File: config.mk
export PLATFORM = ihp-sg13g2
export DESIGN_NAME = handshake_rr_arbiter
export DESIGN_NICKNAME = d
export VERILOG_FILES = /design/src/rtl/handshake_rr_arbiter.sv
export SDC_FILE = /design/constraint.sdc
export NUM_CORES = 1
export LEC_CHECK = 0
export BUFFER_PORTS_ARGS = -buffer_cell sg13g2_buf_2
export CORE_AREA = 20 20 83 86
export DETAILED_ROUTE_END_ITERATION = 8
export DIE_AREA = 0 0 103 106
export PLACE_DENSITY = 0.57
export RECOVER_POWER = 100
export SYNTH_ARGS = -nofsm -noshare
export SYNTH_HDL_FRONTEND = slang
export SYNTH_SLANG_ARGS = --single-unit
File: constraint.sdc
create_clock -name CLK -period 1.55 [get_ports CLK]
set_input_delay 0.2325 -clock CLK [delete_from_list [all_inputs] [get_ports CLK]]
set_output_delay 0.2325 -clock CLK [all_outputs]
set_load 0.02 [all_outputs]
File: src/rtl/handshake_rr_arbiter.sv
// handshake_rr_arbiter: N-way round-robin ready/valid arbiter feeding one
// registered output stage tagged with the winning requester index.
// Ports: CLK, ASYNCRESETN (async, active low)
//   in_valid/in_ready/in_data  : N upstream lanes, lane i at [i*WIDTH +: WIDTH]
//   out_valid/out_ready        : downstream handshake
//   out_data/out_id            : registered payload and its source index
//   grant_count                : per-lane accepted-transfer counters
// Build option: HANDSHAKE_RR_ARBITER_STATS_EN enables saturating grant
// counters; without it grant_count is tied to zero.
module handshake_rr_arbiter #(
  parameter int N = 3,
  parameter int WIDTH = 4,
  parameter int CNT_WIDTH = 8,
  localparam int ID_WIDTH = $clog2(N)
) (
  input  logic                   CLK,
  input  logic                   ASYNCRESETN,
  input  logic [N-1:0]           in_valid,
  output logic [N-1:0]           in_ready,
  input  logic [N*WIDTH-1:0]     in_data,
  output logic                   out_valid,
  input  logic                   out_ready,
  output logic [WIDTH-1:0]       out_data,
  output logic [ID_WIDTH-1:0]    out_id,
  output logic [N*CNT_WIDTH-1:0] grant_count
);

  logic [ID_WIDTH-1:0] ptr;
  logic [ID_WIDTH-1:0] win_id;
  logic                win_vld;
  logic [WIDTH-1:0]    win_data;
  logic                can_accept;
  logic                up_xfer;

  // (p + k) mod N, where N need not be a power of two
  function automatic logic [ID_WIDTH-1:0] wrap(
    input logic [ID_WIDTH-1:0] p,
    input int                  k
  );
    logic [ID_WIDTH:0] s;
    s = {1'b0, p} + (ID_WIDTH+1)'(k);
    if (s >= (ID_WIDTH+1)'(N))
      s = s - (ID_WIDTH+1)'(N);
    return s[ID_WIDTH-1:0];
  endfunction

  // Scan from the far end back toward ptr so the
  // closest valid lane is the last one written.
  always_comb begin
    win_vld = 1'b0;
    win_id  = '0;
    for (int k = N - 1; k >= 0; k--) begin
      if (in_valid[wrap(ptr, k)]) begin
        win_vld = 1'b1;
        win_id  = wrap(ptr, k);
      end
    end
  end

  always_comb begin
    win_data = '0;
    for (int i = 0; i < N; i++)
      if (win_id == ID_WIDTH'(i))
        win_data = in_data[i*WIDTH +: WIDTH];
  end

  assign can_accept = ~out_valid | out_ready;
  assign up_xfer    = can_accept & win_vld & ASYNCRESETN;

  always_comb begin
    in_ready = '0;
    for (int i = 0; i < N; i++)
      in_ready[i] = up_xfer & (win_id == ID_WIDTH'(i));
  end

  always_ff @(posedge CLK or negedge ASYNCRESETN) begin
    if (!ASYNCRESETN) begin
      out_valid <= 1'b0;
      out_data  <= '0;
      out_id    <= '0;
      ptr       <= '0;
    end else if (up_xfer) begin
      out_valid <= 1'b1;
      out_data  <= win_data;
      out_id    <= win_id;
      ptr       <= wrap(win_id, 1);
    end else if (out_ready) begin
      out_valid <= 1'b0;
    end
  end

`ifdef HANDSHAKE_RR_ARBITER_STATS_EN
  logic [CNT_WIDTH-1:0] cnt [N];

  for (genvar g = 0; g < N; g++) begin : g_cnt
    always_ff @(posedge CLK or negedge ASYNCRESETN) begin
      if (!ASYNCRESETN)
        cnt[g] <= '0;
      else if (up_xfer && win_id == ID_WIDTH'(g) && cnt[g] != '1)
        cnt[g] <= cnt[g] + 1'b1;
    end
    assign grant_count[g*CNT_WIDTH +: CNT_WIDTH] = cnt[g];
  end
`else
  assign grant_count = '0;
`endif

endmodule

# Word level (Yosys, flattened, before mapping)
# Cells that the tools add are included.
[totals]
regBits = 9
latchBits = 0
mem_bits_rw = 0
rom_bits = 0
in_bits = 18
out_inout_bits = 34
word_cells = 50
mem_count = 0
[op_classes]
addsub = 7
n_mul = 0
div_mod_pow = 0
n_lt_le_gt_ge = 7
eq_ne = 2
n_shift = 0
muxes = 21
n_bitwise = 7
reduce_logical = 2
[op_table]
columns = ["cell", "count"]
rows = [
  ["2-bit two-way mux", 7],
  ["4-bit two-way mux", 3],
  ["3-bit by 2-bit >= comparator with 1-bit output (second input constant)", 3],
  ["2-bit by 3-bit < comparator with 1-bit output (second input constant)", 3],
  ["1-bit two-way mux", 8],
  ["2-bit subtractor (second input constant)", 4],
  ["2-bit by 1-bit adder with 3-bit output (second input constant)", 2],
  ["1-bit binary-select mux with 2-bit select", 3],
  ["1-bit AND", 5],
  ["2-bit by 2-bit adder with 3-bit output (second input constant)", 1],
  ["2-bit by 1-bit equality test with 1-bit output (second input constant)", 1],
  ["2-bit equality test (second input constant)", 1],
  ["2-bit >= comparator (second input constant)", 1],
  ["2-bit zero test", 1],
  ["2-bit nonzero test", 1],
  ["1-bit inverter", 1],
  ["1-bit OR", 1],
]

# Logic depth before layout (Yosys ltp)
[logic_depth]
ltp_word = 12
ltp_mapped = 7
ltp_nobuf = 5

# Worst setup path after synthesis
# OpenSTA, ideal clock, no wires.
[synth_timing]
path_kind = "input -> output"
start = "in in_valid[2]"
end = "out in_ready[0]"
t_arrival_ns = 0.883
required_time_ns = 1.317
slack_ns = 0.435
path_stages = 6
n_path_buf = 2
path_cell_list = "or2_1 buf_4 o21ai_1 nand2b_2 buf_8 a21oi_1"
[synth_between]
elab_chain_cells = 8
word_cells_on_any_way = 16
classes_between = "mux: 12; bitwise: 3; reduce/logical: 1"
[synth_lines]
columns = ["element", "line", "source"]
rows = [
  ["from (decl)", "18", "input logic [N-1:0] in_valid,"],
  ["1-bit binary-select mux with 2-bit select", "53", "if (in_valid[wrap(ptr, k)]) begin"],
  ["1-bit two-way mux (not written as such)", "53", ""],
  ["1-bit two-way mux (3 in series)", "53", ""],
  ["1-bit AND (2 in series)", "68", "assign up_xfer = can_accept & win_vld & ASYNCRESETN;"],
  ["1-bit AND *", "73", "in_ready[i] = up_xfer & (win_id == ID_WIDTH'(i));"],
  ["to (decl)", "19", "output logic [N-1:0] in_ready,"],
]
# Mark *: on every way between the ends. The rest lies on a longest branch, timed or not. The select of a mux whose other input is x is not followed.

# Worst setup path in the final report
[layout_timing]
start = "reg ptr[0]"
end = "out in_ready[1]"
[layout_between]
elab_chain_cells = 11
word_cells_on_any_way = 27
classes_between = "add/sub: 5; order compare: 3; eq/ne: 1; mux: 15; bitwise: 3"
[layout_lines]
columns = ["element", "line", "source"]
rows = [
  ["from (decl)", "28", "logic [ID_WIDTH-1:0] ptr;"],
  ["from (signal assigned)", "86", "ptr <= wrap(win_id, 1);"],
  ["2-bit by 2-bit adder with 3-bit output", "41", "s = {1'b0, p} + (ID_WIDTH+1)'(k);"],
  ["3-bit by 2-bit >= comparator with 1-bit output or 2-bit subtractor (tied branches)", "42, 43", ""],
  ["2-bit two-way mux", "42", "if (s >= (ID_WIDTH+1)'(N))"],
  ["1-bit binary-select mux with 2-bit select", "53", ""],
  ["1-bit two-way mux (not written as such)", "53", ""],
  ["1-bit two-way mux (3 in series)", "53", ""],
  ["1-bit AND (2 in series)", "68", ""],
  ["1-bit AND *", "73", ""],
]
# Marked as above.

==> results.md <==
- Worst hold path class: in -> reg
- Vias in the first global route: roughly 650
- WS Path Type: reg -> out
- Number of CTS-inserted buffers: 3
- Max-capacitance violation count: 0
- Clk slew on worst S/H paths: around 40 ps
- #FFs+latches synth: 8
- DIE HEIGHT: ~110 um
- Worst Setup EP: in_ready[1]
- Metal3 wire length: 1680 um
- CP cell instances: nor2b_1 > o21ai_1 > and3_1 > nor2b_1 > buf_1
- Largest net degree at the start of global routing: 9
- Area Growth Syn to Fin: 18.6%
- Period Utilization, post-route: between 80% and 90%
- RSZ-0062 raised after global routing: no
- Worst-Skew Late Latency: 150 ps
- Final-report hold violation count: 0
- CP delay by family, top: simple AND/OR/NAND/NOR gates
- Routed wire length: ~2800 um
- Pre-CTS setup slack: about 330 ps
- VDD IR max: between 0.6 and 0.7 mV
- Share of post-route cells with drive strength above 1: around 18%
- Syn Area/Cell: between 10 and 15 um2
- IO Pins: 52
- Vias per cell: around 4.6
- Post_cts resized: 0
- Core area: 3770 um2
- Slew @ Worst Pin: roughly 210 ps
- Critical-path top delay cell: dfrbpq_1
- Worst setup EP type: output pin
- Antenna Diode Count: 0
- Via count: 550
- H-tree depth: 1
- Cell variety after synth: 21
- Commonest non-fill, non-tap cells in the layout: tielo (24), buf_2 (18), buf_1 (15)
- Full die area: approximately 11000 um2
- FF/Latch Area: ~390 um2
- Fillers: 270
- DR WL/cell: around 24 um
- Hold_buf cts: 0
- Clk sink count: 8
- RR Endpoint: out_data[1]
- Max Slew Vio Count: 0
- Antenna Nets Post-Route: 0
- DR iter-0 viols: 24
- Gp weighted congestion: 0.566
- CTS tree: done
- Critical Path AT: approximately 1100 ps
- All-Layer GR Usage: under 10%
- Metal2 wire length: 1130 um
- Worst setup slack after layout: about 250 ps
- Metal4 wire len: ~3 um
- Mapped Cells: 90
- Row Count: 16
- Total gr overflow: 0
- Clk buf depth: 2
- Pwr dens: 488 nW/um2
- Post-Route Setup TNS: 0 ps
- FF-to-FF Start: ptr[0]
- Cells on worst reg2reg path: 5
- Final setup vio count: 0
- Root Buffer: buf_2
- Clock Skew: 1.16 ps
- Most used cell along the critical path: nor2b_1
- WP depth: 5
- Max FO, Critical Path: 6
- DPL Wire Length: 2530 um
- Critical path buffer and inverter count: 1
- Initial DRT Pass Iterations: 4
- Final worst path period need: ~1300 ps
- Yosys warning count: 1
- Crit path from: ptr[0]
- Multi-input logic area: 439 um2
- Tap cell count: 0
- Most common cell after layout, fill and taps aside: tielo
- Startpoint types: flip-flop
- Mapped Area: roughly 1100 um2
- Max incr delay on CP: ~230 ps
- Run status: finished clean
- Worst endpoint required time: between 1000 and 1500 ps
- Pleak: between 150 and 200 nW
- Residual DRC: 0
- Register area share after synthesis: a little over a third
- Initial antenna violation count: 0
- PortBufs: 27
- Pins over their fanout limit: 0
- Nets: around 140
- Register-to-Register Setup Slack: ~600 ps
- Die Wd: between 100 and 150 um
- First-pass GRT wire length: roughly 4300 um
- Fmax: slightly below 0.8 GHz
- Relative slew slack: 91.5%
- Initial Util: about 30%
- # Post-CTS Setup Buffers: 0
## kinds of logic after synthesis
kind of cell | Yosys count | share of synthesized area [%]
buf+inv | 37 | 24.4
other cells | 1 | 0.646
compound gates | 25 | 23.9
simple gates | 19 | 16.2
flops | 8 | 34.9
## worst min path at each step
stage	startpoint	endpoint	slack, ps	cells past startpoint
5_1_grt	in_data[7]	out_data[3]	270	3
4_1_cts	ASYNCRESETN	out_valid	270	3
3_3_place_gp	out_data[3]	out_data[3]	300	2
6_report	ASYNCRESETN	out_valid	280	3
2_1_floorplan	ptr[1]	ptr[1]	310	2
3_5_place_dp	out_data[2]	out_data[2]	290	2
## routing by layer
| layer | track usage, % | vias up | share of wire, % |
|---|---|---|---|
| Metal4 | 0 | 0 | 0.11 |
| Metal5 | 0 | - | 0 |
| Metal2 | 7.63 | 241 | 40 |
| Metal3 | 7.54 | 2 | 60 |
| Metal1 | - | 307 | - |
## cell type report
class | count | area share [%]
multi-input combinational | 44 | 33.0
sequential | 8 | 29.4
timing repair buffer | 30 | 18.4
tie | 24 | 13.1
inverter | 10 | 4.09
clock buffer | 3 | 2.04
## stage by stage
stage | std cells | hold WS (ps) | utilization, % | power, mW | cell area (um2)
after floorplan | 113 | 309 | - | 0.529 | 1290
after global placement | 116 | 296 | 35.4 | 0.590 | 1340
after detailed placement | 116 | 293 | 35.4 | 0.590 | 1340
after CTS | 119 | 272 | 36.2 | 0.667 | 1360
after global routing | 119 | 270 | 35.3 | 0.690 | 1330
final | 119 | 279 | 35.3 | 0.650 | 1330
## flip-flops by register name (all words and copies together) (netlist names)
| name | flops |
|---|---|
| out_data | 4 |
| ptr | 2 |
| out_id | 1 |
| out_valid | 1 |
## tightest hold or removal path: stages
cell     delay, ps
buf_1           60
o21ai_1         50
nand2_1         50
## synthesized netlist by cell type, drive strengths merged
cell,number,area [um2]
nor2,1,7.26
o21ai,3,27.2
nand3,1,9.07
a21o,2,25.4
a22oi,4,43.4
tielo,1,7.26
nand2b,8,78.0
nand2,1,7.26
inv,10,54.4
nand3b,1,12.7
or2,1,9.07
a21oi,16,172
and3,1,12.7
nor2b,4,36.3
dfrbpq,8,392
buf,27,220
nor3,1,9.07
## report_power, final
group | switching (mW) | internal, mW | total, mW
sequential | 0.0235 | 0.339 | 0.362
clock | 0.0380 | 0.0381 | 0.0762
combinational | 0.132 | 0.0799 | 0.211
total | 0.193 | 0.457 | 0.650
No activity file was read; power rests on OpenSTA's default activity.
